$ cat config.mk
export PLATFORM = ihp-sg13g2
export DESIGN_NAME = seg_mux_capture
export DESIGN_NICKNAME = d
export VERILOG_FILES = /design/src/rtl/seg_mux_capture.sv
export SDC_FILE = /design/constraint.sdc
export NUM_CORES = 1
export LEC_CHECK = 0
export ABC_AREA = 0
export BUFFER_PORTS_ARGS = -buffer_cell sg13g2_buf_2
export CAP_MARGIN = 10
export CELL_PAD_IN_SITES_DETAIL_PLACEMENT = 0
export CELL_PAD_IN_SITES_GLOBAL_PLACEMENT = 1
export CORE_UTILIZATION = 51
export CTS_CLUSTER_SIZE = 5
export DETAILED_ROUTE_END_ITERATION = 10
export PLACE_DENSITY_LB_ADDON = 0.05
export SLEW_MARGIN = 40
export SYNTH_ARGS = -nofsm -noshare
export SYNTH_HDL_FRONTEND = slang
export SYNTH_SLANG_ARGS = --single-unit
$ cat constraint.sdc
create_clock -name clk -period 2.58 [get_ports clk]
set_clock_uncertainty 0.2 [all_clocks]
set_input_delay 0 -clock clk [delete_from_list [all_inputs] [get_ports clk]]
set_output_delay 0 -clock clk [all_outputs]
set_load 0.02 [all_outputs]
$ cat src/rtl/seg_mux_capture.sv
// ---------------------------------------------------------------------------
// seg_mux_capture
//   Receive side of a 4-digit multiplexed 7-segment display interface.
//   The scanned segment bus and the active-low digit selects are
//   synchronised. Once a value has been stable for SETTLE clocks it is
//   de-multiplexed into one of four latched 7-bit patterns. Each latched
//   pattern is decoded to a hex nibble. A digit that is not refreshed for
//   TIMEOUT clocks is blanked.
//
// Ports
//   clk         system clock, all logic on the rising edge
//   rst_n       asynchronous reset, active low
//   segment     scanned segment bus, active high, bit0=a .. bit6=g
//   indicator   digit selects, active low, one-hot-low while a digit drives
//   digit0..3   last captured segment pattern of each digit
//   hex0..3     decoded nibble of each digit (0 when the pattern is unknown)
//   valid       bit N set while digitN decodes as hex and has not timed out
//   frame_done  one-clock pulse on every capture of digit 3
//   sel_err     one-clock pulse when a settled select has two or more lows
// ---------------------------------------------------------------------------
module seg_mux_capture #(
  parameter int SETTLE  = 4,
  parameter int TIMEOUT = 1024,
  parameter int TW      = 11
) (
  input  logic       clk,
  input  logic       rst_n,
  input  logic [6:0] segment,
  input  logic [3:0] indicator,
  output logic [6:0] digit0,
  output logic [6:0] digit1,
  output logic [6:0] digit2,
  output logic [6:0] digit3,
  output logic [3:0] hex0,
  output logic [3:0] hex1,
  output logic [3:0] hex2,
  output logic [3:0] hex3,
  output logic [3:0] valid,
  output logic       frame_done,
  output logic       sel_err
);

  localparam int              SW         = $clog2(SETTLE + 1);
  localparam logic [SW-1:0]   SETTLE_MAX = SW'(SETTLE);
  localparam logic [SW-1:0]   SETTLE_CAP = SW'(SETTLE - 1);
  localparam logic [TW-1:0]   TO_MAX     = TW'(TIMEOUT);
  localparam logic [TW-1:0]   TO_HIT     = TW'(TIMEOUT - 1);
  // Idle bus value: all selects high (blanking), segments dark.
  localparam logic [10:0]     BUS_IDLE   = {4'hF, 7'h00};

  typedef enum logic [1:0] {
    ST_GAP      = 2'd0,
    ST_SETTLING = 2'd1,
    ST_HOLD     = 2'd2
  } state_e;

  // Returns {recognised, nibble}; unknown patterns give 5'h00.
  function automatic logic [4:0] decode_seg(input logic [6:0] seg);
    logic [4:0] r;
    case (seg)
      7'h3F:   r = 5'h10;
      7'h06:   r = 5'h11;
      7'h5B:   r = 5'h12;
      7'h4F:   r = 5'h13;
      7'h66:   r = 5'h14;
      7'h6D:   r = 5'h15;
      7'h7D:   r = 5'h16;
      7'h07:   r = 5'h17;
      7'h27:   r = 5'h17;  // seven drawn with segment f lit
      7'h7F:   r = 5'h18;
      7'h6F:   r = 5'h19;
      7'h77:   r = 5'h1A;
      7'h7C:   r = 5'h1B;
      7'h39:   r = 5'h1C;
      7'h5E:   r = 5'h1D;
      7'h79:   r = 5'h1E;
      7'h71:   r = 5'h1F;
      default: r = 5'h00;
    endcase
    return r;
  endfunction

  logic [10:0]         s1_q, s2_q, prev_q;
  logic [SW-1:0]       stab_q, stab_d;
  state_e              state_q, state_d;
  logic [3:0][6:0]     digit_q, digit_d;
  logic [3:0][3:0]     hex_q, hex_d;
  logic [3:0]          valid_q, valid_d;
  logic [3:0][TW-1:0]  tcnt_q, tcnt_d;
  logic                fd_q, fd_d, se_q, se_d;

  logic [3:0]          sel_s;
  logic [6:0]          seg_s;
  logic                changed_s, cap_cond_s, capture_s, onehot_s, multi_s;
  logic [2:0]          low_cnt_s;
  logic [4:0]          dec_s;

  assign sel_s      = s2_q[10:7];
  assign seg_s      = s2_q[6:0];
  assign changed_s  = (s2_q != prev_q);
  // Fires on exactly one cycle of a dwell: the counter passes SETTLE-1 once.
  assign cap_cond_s = !changed_s && (stab_q == SETTLE_CAP);
  assign capture_s  = (state_q == ST_SETTLING) && cap_cond_s;
  assign onehot_s   = capture_s && (low_cnt_s == 3'd1);
  assign multi_s    = capture_s && (low_cnt_s >= 3'd2);
  assign dec_s      = decode_seg(seg_s);

  // Count the active (low) select lines of the synchronised bus.
  always_comb begin
    low_cnt_s = 3'd0;
    for (int i = 0; i < 4; i++) begin
      low_cnt_s = low_cnt_s + {2'b00, ~sel_s[i]};
    end
  end

  // Stability counter: restart on any bus change, saturate at SETTLE.
  always_comb begin
    if (changed_s) begin
      stab_d = '0;
    end else if (stab_q != SETTLE_MAX) begin
      stab_d = stab_q + SW'(1);
    end else begin
      stab_d = stab_q;
    end
  end

  // Dwell tracking FSM next state.
  always_comb begin
    state_d = state_q;
    if (changed_s) begin
      if (sel_s == 4'hF) begin
        state_d = ST_GAP;
      end else begin
        state_d = ST_SETTLING;
      end
    end else begin
      case (state_q)
        ST_GAP:      state_d = ST_GAP;
        ST_SETTLING: begin
          if (cap_cond_s) begin
            state_d = ST_HOLD;
          end else begin
            state_d = ST_SETTLING;
          end
        end
        ST_HOLD:     state_d = ST_HOLD;
        default:     state_d = ST_GAP;
      endcase
    end
  end

  // Per-digit capture and timeout; a capture beats a timeout on the same digit.
  always_comb begin
    digit_d = digit_q;
    hex_d   = hex_q;
    valid_d = valid_q;
    tcnt_d  = tcnt_q;
    for (int n = 0; n < 4; n++) begin
      if (onehot_s && !sel_s[n]) begin
        digit_d[n]              = seg_s;
        {valid_d[n], hex_d[n]}  = dec_s;
        tcnt_d[n]               = '0;
      end else if (tcnt_q[n] >= TO_HIT) begin
        digit_d[n] = 7'h00;
        hex_d[n]   = 4'h0;
        valid_d[n] = 1'b0;
        tcnt_d[n]  = TO_MAX;
      end else begin
        tcnt_d[n]  = tcnt_q[n] + TW'(1);
      end
    end
    fd_d = onehot_s && !sel_s[3];
    se_d = multi_s;
  end

  // Input synchroniser, previous-value register, stability counter, FSM.
  always_ff @(posedge clk or negedge rst_n) begin
    if (!rst_n) begin
      s1_q    <= BUS_IDLE;
      s2_q    <= BUS_IDLE;
      prev_q  <= BUS_IDLE;
      stab_q  <= '0;
      state_q <= ST_GAP;
    end else begin
      s1_q    <= {indicator, segment};
      s2_q    <= s1_q;
      prev_q  <= s2_q;
      stab_q  <= stab_d;
      state_q <= state_d;
    end
  end

  // Registered outputs and per-digit timeout counters.
  always_ff @(posedge clk or negedge rst_n) begin
    if (!rst_n) begin
      digit_q <= '0;
      hex_q   <= '0;
      valid_q <= 4'h0;
      tcnt_q  <= '0;
      fd_q    <= 1'b0;
      se_q    <= 1'b0;
    end else begin
      digit_q <= digit_d;
      hex_q   <= hex_d;
      valid_q <= valid_d;
      tcnt_q  <= tcnt_d;
      fd_q    <= fd_d;
      se_q    <= se_d;
    end
  end

  assign digit0     = digit_q[0];
  assign digit1     = digit_q[1];
  assign digit2     = digit_q[2];
  assign digit3     = digit_q[3];
  assign hex0       = hex_q[0];
  assign hex1       = hex_q[1];
  assign hex2       = hex_q[2];
  assign hex3       = hex_q[3];
  assign valid      = valid_q;
  assign frame_done = fd_q;
  assign sel_err    = se_q;

endmodule

==> impl_metrics.toml, run 1 <==
[timing]
drv_slew = 0
worstMarginPinSlew_ps = 584
rsz0062_at_grt = "false"
fin_tns_setup_ps = 0
worst_hold_slack_ps = -1.21
finalCritPeriodShare = 0.748
fmax_ghz = 0.518
hold_viol = 1
relSlewSlack = 0.767
setup_viol = 0
period_minus_slack_ps = 1930
drv_fanout = 1

[synth]
ys.flop_type = "dfrbpq_1"
synth.area.mux_share = 0
synth_comb_area_leader = "simple AND/OR/NAND/NOR gates"
ys_seq_area_frac = 0.635
syn_inst = 513
synth-simple-area-share = 0.193
synth.distinct_cells = 30
synth.avg_cell_area_um2 = 19.8
yosys.area.top_type_share = 0.635
synth_area_um2 = 10200
synth_compound_area_frac = 0.0658
synth_xor_area_frac = 0.0642
yosys_warnings = 1
synthesis.nets = 526
synth_seq_cells = 132
synth.top_cells.by_area = "dfrbpq_1, nand3_1, o21ai_1"
yosys.area.top_type = "dfrbpq_1"

[global_route]
grt_use_metal3 = 0.119
grt_pass1_wl_um = 29300
antenna_found_initial = 0
grt_max_degree = 17
globalRoute.busiestLayer = "Metal2"
use_metal4 = 0.00102
grt-ovfl-total = 0
grt_pass1_vias = 4363
grt_use_total = 0.0828
grt_util_metal2 = 0.224

[setup_path]
crit_path_end_kind = "flip-flop"
worstPathRequired_ps = 2600
endpoint = "hex1[0]$_DFFE_PN0P_"
critPathKind = "flip-flop to flip-flop"
reg2reg_depth = 7
cp-start-kind = "flip-flop"
r2r_start = "s2_q[10]$_DFF_PN1_"
reg2reg_to = "hex1[0]$_DFFE_PN0P_"
r2r_slack_ps = 650
crit_path_start = "s2_q[10]$_DFF_PN1_"
cp_max_fo = 8
worstPathArrival_ps = 1950

[run]
max_cap_violations = 0

[pwr]
switching_share = 0.151
total_power_w = 0.00548
power_frac_seq = 0.505
internal_power_w = 0.00465
netSwitchingPower_w = 0.000828
power.leakage_nw = 530
ir_drop_mv = 7.03
p_per_area_nw_per_um2 = 427
pwr-share-clk = 0.472
combPwrFrac = 0.023

[die]
n_tap_cell = 0
pin_count = 63
die_h_um = 176
initial_core_util = 0.517
core_area_um2 = 19700
chipWidth_um = 176
num_rows = 37
dieArea_um2 = 31100

[detailed_routing]
dr_wl_metal4_um = 718
wirelength_metal2_um = 10500
drc = 0
wl_per_cell_um = 28.0
routed_wl_um = 18800
viasPerCell = 6.34
drtIter0Drc = 269
wl_metal3_um = 7630
ant_nets = 0
dr.pass1.iters = 4
num_vias = 4268

[clock_network]
insertion_delay_ps = 360
cts.sink_count = 132
clockBufferDepth = 3
post-cts-setup-buffer-count = 0
ctsResizeCount = 0
path_clk_slew_ps = 30
cts_root_buf = "buf_8"
ctsHtreeMaxLevel = 5
cts_tree = "built"
cts-buffers-inserted = 49

[place]
place_congestion = 0.471
dp_hpwl_um = 13000
port_buffers = 62

[finish]
layout_common_cells = "dfrbpq_1, nand3_1, buf_2"
drive_gt1_frac = 0.169
synthToLayoutAreaGrowth_pct = 25.9
nets = 684
mostFrequentLayoutCell = "dfrbpq_1"
antennaDiodeCount = 0

[min_path]
hp-class = "flip-flop to flip-flop"
hold_path_startpoint = "s1_q[3]$_DFF_PN0_"

[run_status]
failed_checks = "hold timing, fanout limit"
status = "finished with violations"
-- synth_stat cells, types with 2 or more instances --
cell      number
a21oi_1       15
a221oi_1       2
and2_1         9
and4_1         9
buf_1         29
buf_2          2
buf_4          5
dfrbpq_1     132
inv_1         14
nand2_1       21
nand2b_1       8
nand3_1       67
nand4_1       13
nor2_1        48
nor2b_1       11
nor3_1         2
nor4_1         9
nor4_2         2
o21ai_1       53
or2_1          5
or3_1          2
or4_1          4
xnor2_1       13
xor2_1        32
-- metrics by stage --
step	instance area (um2)	utilization	instances	worst slack (ps)	hold slack (ps)
after detailed placement	10700	0.546	587	645	-109
after global routing	12800	0.651	673	491	0.332
after global placement	10700	0.546	587	727	-109
after floorplan	10200	-	513	991	-168
after CTS	12800	0.651	673	645	9.47
final	12800	0.651	673	650	-1.21
-- critical path, stage by stage (launching register included) --
cell	delay, ps
dfrbpq_1	210
xor2_1	130
nor4_2	270
nand3_1	190
buf_1	180
or4_1	350
buf_1	170
o21ai_1	100
-- final cells by class --
cell class                 instances  area [um2]
inverter                          14        76.2
clock inverter                     4        21.8
clock buffer                      49        1500
fill                             933        6860
multi-input combinational        330        3290
timing repair buffer             144        1460
sequential                       132        6470
-- registers in the layout (all words and copies together), names as in the netlist --
register    flops
tcnt_q         44
prev_q         11
s1_q           11
s2_q           11
digit0          7
digit1          7
digit2          7
digit3          7
hex0            4
hex1            4
hex2            4
hex3            4
valid           4
stab_q          3
state_q         2
frame_done      1
sel_err         1
-- kinds of logic (layout without fill, tap and decap cells) --
kind of cell	Yosys count	after routing
and+or+nand+nor	213	213
xor gates and xnor gates	45	45
buffers and inverters	51	211
DFF	132	132
AOI/OAI and AO/OA	72	72
-- power by group through the flow --
stage | Sequential [W] | Clock (W) | Combinational [W]
floorplan | 0.00278 | 0 | 0.0000477
global placement | 0.00278 | 0 | 0.0000959
detailed placement | 0.00278 | 0 | 0.0000972
CTS | 0.00276 | 0.00260 | 0.000127
global route | 0.00277 | 0.00270 | 0.000139
finish | 0.00277 | 0.00258 | 0.000128
-- what timing repair did --
| action | in CTS | in global routing |
|---|---|---|
| endpoints found under the setup margin | 0 | 0 |
| hold buffers | 33 | 0 |
| endpoints found under the hold margin | 54 | 0 |
-- worst min path at each step --
stage,to,cells past startpoint
CTS,s2_q[3]$_DFF_PN0_,0
finish,s2_q[3]$_DFF_PN0_,0
detailed placement,s1_q[4]$_DFF_PN0_,1
global route,s2_q[3]$_DFF_PN0_,0
global placement,s1_q[5]$_DFF_PN0_,1
floorplan,s1_q[0]$_DFF_PN0_,0
-- metal layers --
metal,part of all wire,vias up
Metal1,-,2195
Metal2,0.56,1976
Metal3,0.41,95
Metal4,0.038,2
Metal5,0.00032,-
(Power assumes the default switching activity.)
==> inputs of run 2 (changes only) <==
Settings changed: ABC_AREA 0 to 1, CORE_UTILIZATION 51 to 48.
Clock period 2.58 ns to 1.97 ns, I/O delays scaled along.
==> run 2 against run 1 <==
  * The flow finishes with violations (fanout limit)
  * Clock power increased by 31%
  * Largest cell class unchanged
  * Via count down 4.3%
  * Non-clock buffer count up 7
  * Register-to-register slack worse by 480 ps
  * Utilization is 3.9 points lower
  * Worst setup slack lost 480 ps
  * Critical endpoint is now tcnt_q[31]$_DFF_PN0_
  * Total power rose by 31%
  * Combinational power up 18%
==> impl_metrics.toml, run 2 <==
[run_status]
status = "finished with violations"
failed_checks = "fanout limit"

[die]
core_area_um2 = 21200
die_h_um = 183
initial_core_util = 0.497
dieArea_um2 = 33600
n_tap_cell = 0
num_rows = 38
chipWidth_um = 183
pin_count = 63

[global_route]
grt_use_total = 0.0766
grt_max_degree = 17
antenna_found_initial = 0
grt_pass1_wl_um = 29500
grt-ovfl-total = 0
grt_pass1_vias = 4481

[detailed_routing]
wl_metal3_um = 7860
dr.pass1.iters = 4
drc = 0
drtIter0Drc = 145
wirelength_metal2_um = 10200
dr_wl_metal4_um = 120
num_vias = 4083
top_layer = "Metal5"
ant_nets = 0
routed_wl_um = 18200
wl_per_cell_um = 24.9
viasPerCell = 5.59

[setup_path]
critPathKind = "flip-flop to flip-flop"
worstPathRequired_ps = 2030
cp-start-kind = "flip-flop"
cp_max_fo = 8
worstPathArrival_ps = 1850
crit_path_end_kind = "flip-flop"

[finish]
nets = 741
largest_reg_flops = 44
final_util = 0.612
layout_common_cells = "dfrbpq_1, nand2_1, buf_2"
mostFrequentLayoutCell = "dfrbpq_1"
fin_cells = 730
synthToLayoutAreaGrowth_pct = 23.3
antennaDiodeCount = 0
top_register = "tcnt_q"
drive_gt1_frac = 0.208

[synth]
ys.flop_type = "dfrbpq_1"
yosys.area.top_type = "dfrbpq_1"
syn_inst = 554
ys_seq_area_frac = 0.613
yosys.area.top_type_share = 0.613
synth.distinct_cells = 28
yosys_warnings = 1
synth_seq_cells = 132
synth.avg_cell_area_um2 = 19.0
synth_area_um2 = 10500
ys_top_cells_by_count = "dfrbpq_1, nand2_1, nor2_1, nand3_1, xnor2_1"
synth.top_cells.by_area = "dfrbpq_1, nand2_1, xnor2_1"
synth_most_common_cell = "dfrbpq_1"
synthesis.nets = 567

[run]
max_cap_violations = 0

[timing]
worst_hold_slack_ps = 2.55
setup_ws_ps = 172
setup_viol = 0
drv_fanout = 1
period_minus_slack_ps = 1800
drv_slew = 0
relSlewSlack = 0.889
hold_viol = 0
finalCritPeriodShare = 0.913
fin_tns_setup_ps = 0
fmax_ghz = 0.556
worstMarginPinSlew_ps = 279
rsz0062_at_grt = "false"

[place]
dp.cells = 643
place_ws_ps = 78.9
place_congestion = 0.476
dp_hpwl_um = 12800
port_buffers = 62

[clock_network]
path_clk_slew_ps = 30
insertion_delay_ps = 380
ctsHtreeMaxLevel = 5
cts.sink_count = 132
cts-buffers-inserted = 49
clockBufferDepth = 3
cts_root_buf = "buf_8"
cts_tree = "built"

[pwr]
ir_drop_mv = 6.42
p_per_area_nw_per_um2 = 551
power.leakage_nw = 615

[min_path]
hp-class = "flip-flop to flip-flop"
run 2: path summary, 6_finish.rpt:
| path | endpoint | cells after the start | slack, ps | start |
|---|---|---|---|---|
| max | tcnt_q[31]$_DFF_PN0_ | 10 | 170 | s2_q[1]$_DFF_PN0_ |
| min | s2_q[2]$_DFF_PN0_ | 0 | 3 | s1_q[2]$_DFF_PN0_ |
| max reg2reg | tcnt_q[31]$_DFF_PN0_ | 10 | 170 | s2_q[1]$_DFF_PN0_ |
| min reg2reg | s2_q[2]$_DFF_PN0_ | 0 | 3 | s1_q[2]$_DFF_PN0_ |
| max in group asynchronous | tcnt_q[29]$_DFF_PN0_ | 5 | 920 | rst_n |
| min in group asynchronous | tcnt_q[40]$_DFF_PN0_ | 2 | 50 | rst_n |
run 2: power by group:
group          switching [W]  internal, W
clock network       0.000974      0.00241
registers          0.0000151      0.00361
logic              0.0000836    0.0000676
run 2: metal layers:
layer / track usage / vias to the layer above
Metal3: 0.121 / 36
Metal2: 0.193 / 1828
Metal5: 0 / -
Metal4: 0 / 3
Metal1: - / 2216
run 2: repair_timing:
| item | in CTS | in global routing |
|---|---|---|
| hold buffers | 31 | 0 |
| endpoints found under the setup margin | 0 | 33 |
| gates resized for setup | 0 | 7 |
| hold endpoints to repair | 60 | 0 |
| setup buffers | 0 | 3 |
run 2: cells by family after synthesis:
group	synth area share
AND/OR/NAND/NOR	0.230
flip-flops	0.613
buffers and inverters	0.0815
XOR/XNOR	0.0633
AO/OA/AOI/OAI	0.0119
run 2: through the flow:
stage,total power (W),cell area [um2]
floorplan,0.00370,10500
global placement,0.00376,10900
detailed placement,0.00376,10900
CTS,0.00718,13000
global route,0.00735,13000
finish,0.00716,13000
run 2: layout make-up:
class,count,area [um2]
clock buffers,49,1500
flip-flops and latches,132,6470
inverters,39,265
clock inverters,4,21.8
fillers,1066,8230
repair buffers,151,1520
multi-input cells,355,3230
run 2: critical path: stages (launching register included):
cell	delay, ps
dfrbpq_1	270
xnor2_1	130
nand2_1	90
nor2_1	70
nand3_1	130
nor3_2	190
nand3_1	140
buf_2	170
nand2_2	90
buf_1	160
nor2_1	60
==> inputs of run 3 (changes only) <==
Settings changed: BUFFER_PORTS_ARGS -buffer_cell sg13g2_buf_2 to -buffer_cell sg13g2_buf_4, CORE_ASPECT_RATIO set to 0.6.
==> run 3 against run 2 <==
  * The run ends with hold timing, fanout limit unresolved
  * Worst setup slack got worse by 5.0 ps
  * Sequential share of layout area decreased by 1.1 points
  * Highest routed layer unchanged
  * Utilization increased by 0.10 points
  * Critical endpoint is now hex2[3]$_DFFE_PN0P_
  * Die area increased by 1.0%
  * Maximum frequency decreased by 0.28%
  * Critical path depth increased by 1
  * Count of clock-buffer cells in the layout unchanged
  * Routed wire length decreased by 2.6%
  * Worst hold slack got worse by 4.4 ps
==> impl_metrics.toml, run 3 (same netlist as run 2, synthesis figures left out) <==
[pwr]
power.leakage_nw = 637
internal_power_w = 0.00609
switching_share = 0.148
netSwitchingPower_w = 0.00105
p_per_area_nw_per_um2 = 537
combPwrFrac = 0.022
power_frac_seq = 0.507
ir_drop_mv = 14.3
pwr-share-clk = 0.471

[clock_network]
cts.sink_count = 132
path_clk_slew_ps = 20
cts_root_buf = "buf_8"
cts_tree = "built"
insertion_delay_ps = 360
ctsHtreeMaxLevel = 5
clockBufferDepth = 3
cts-buffers-inserted = 49

[setup_path]
worstPathRequired_ps = 2010
cpMaxStageDelayCell = "dfrbpq_1"
worstPathArrival_ps = 1840
crit_chain = "xnor2_1 > nand2_1 > nor2_1 > nand3_1 > nor3_2 > nand3_1 > buf_1 > inv_8 > buf_1 > nand2_1 > nand2_1"
critPathKind = "flip-flop to flip-flop"
cpMostUsedCell = "nand2_1"
cp_max_fo = 7
cp-start-kind = "flip-flop"
max_stage_delay_ps = 260
path_delay_family = "simple AND/OR/NAND/NOR gates"
critPathBufInv = 3
crit_path_end_kind = "flip-flop"

[place]
port_buffers = 62
dp_hpwl_um = 12800
place_congestion = 0.517

[detailed_routing]
wl_per_cell_um = 24.4
ant_nets = 0
dr.pass1.iters = 4
viasPerCell = 5.59
drtIter0Drc = 157
routed_wl_um = 17700
drc = 0
num_vias = 4054

[timing]
worst_hold_slack_ps = -1.85
fin_tns_setup_ps = 0
rsz0062_at_grt = "false"
period_minus_slack_ps = 1800
setup_viol = 0
relSlewSlack = 0.876
hold_viol = 1
worstMarginPinSlew_ps = 311
drv_fanout = 1
fmax_ghz = 0.555
finalCritPeriodShare = 0.915
drv_slew = 0

[run_status]
failed_checks = "hold timing, fanout limit"
status = "finished with violations"

[finish]
synthToLayoutAreaGrowth_pct = 26.0
fill_cells = 1082
regArea_um2 = 6470
multi_input_area_um2 = 3230
drive_gt1_frac = 0.201
layout_common_cells = "dfrbpq_1, nand2_1, nor2_1"
nets = 736
mostFrequentLayoutCell = "dfrbpq_1"
top_register = "tcnt_q"
antennaDiodeCount = 0
largest_reg_flops = 44

[die]
die_h_um = 150
num_rows = 30
initial_core_util = 0.487
n_tap_cell = 0
pin_count = 63
dieArea_um2 = 33900
core_area_um2 = 21700
chipWidth_um = 226

[global_route]
grt-ovfl-total = 0
grt_pass1_vias = 4495
grt_max_degree = 17
grt_use_total = 0.0736
grt_pass1_wl_um = 28800
antenna_found_initial = 0

[run]
max_cap_violations = 0

[min_path]
hp-class = "flip-flop to flip-flop"
[run 3: changes by cell type in the layout (fill, tap and decap cells not counted)]
cell,before,now
buf_1,47,46
buf_2,72,7
buf_4,1,62
dfrbpq_1,130,132
dfrbpq_2,2,0
[run 3: worst reg2reg max path, stage by stage, from the launching register on]
cell      delay, ps
dfrbpq_1        260
xnor2_1         130
nand2_1          80
nor2_1           70
nand3_1         120
nor3_2          190
nand3_1         110
buf_1           190
inv_8            50
buf_1           150
nand2_1          90
nand2_1          50
[run 3: final cells by class]
class | count | area share
multi-input combinational | 355 | 0.243
clock buffer | 49 | 0.113
inverter | 39 | 0.0199
clock inverter | 4 | 0.00164
timing repair buffer | 146 | 0.136
sequential | 132 | 0.487
[run 3: power groups by stage]
stage | registers [W] | logic (W) | clock network [W]
detailed placement | 0.00365 | 0.000118 | 0
CTS | 0.00362 | 0.000155 | 0.00339
finish | 0.00362 | 0.000155 | 0.00336
global placement | 0.00365 | 0.000118 | 0
floorplan | 0.00364 | 0.0000580 | 0
global route | 0.00362 | 0.000171 | 0.00353
[run 3: final timing paths]
kind | startpoint | endpoint | slack (ps) | cells past startpoint
min in group asynchronous | rst_n | s2_q[3]$_DFF_PN0_ | 170 | 3
max reg2reg | s2_q[7]$_DFF_PN1_ | hex2[3]$_DFFE_PN0P_ | 170 | 11
max | s2_q[7]$_DFF_PN1_ | hex2[3]$_DFFE_PN0P_ | 170 | 11
min | s1_q[9]$_DFF_PN1_ | s2_q[9]$_DFF_PN1_ | -2 | 0
min reg2reg | s1_q[9]$_DFF_PN1_ | s2_q[9]$_DFF_PN1_ | -2 | 0
max in group asynchronous | rst_n | tcnt_q[22]$_DFF_PN0_ | 1010 | 4
[run 3: stage by stage]
step	cell area (um2)	utilization	cells	power [W]	setup slack [ps]
CTS	13300	0.613	724	0.00717	136
floorplan	10500	-	554	0.00370	517
detailed placement	11200	0.519	640	0.00377	163
global placement	11200	0.519	640	0.00377	194
global route	13300	0.613	725	0.00732	0.863
finish	13300	0.613	725	0.00714	167
[run 3: repair_timing]
action | in CTS | in global routing
setup buffers | 0 | 1
gates resized for setup | 0 | 4
setup endpoints to repair | 0 | 18
endpoints found under the hold margin | 49 | 0
hold buffers | 31 | 0
[run 3: layer usage]
metal | routed length [um] | up-vias | track usage
Metal5 | 3 | - | 0
Metal4 | 153 | 2 | 0
Metal3 | 8840 | 41 | 0.133
Metal2 | 8720 | 1805 | 0.165
Metal1 | - | 2206 | -
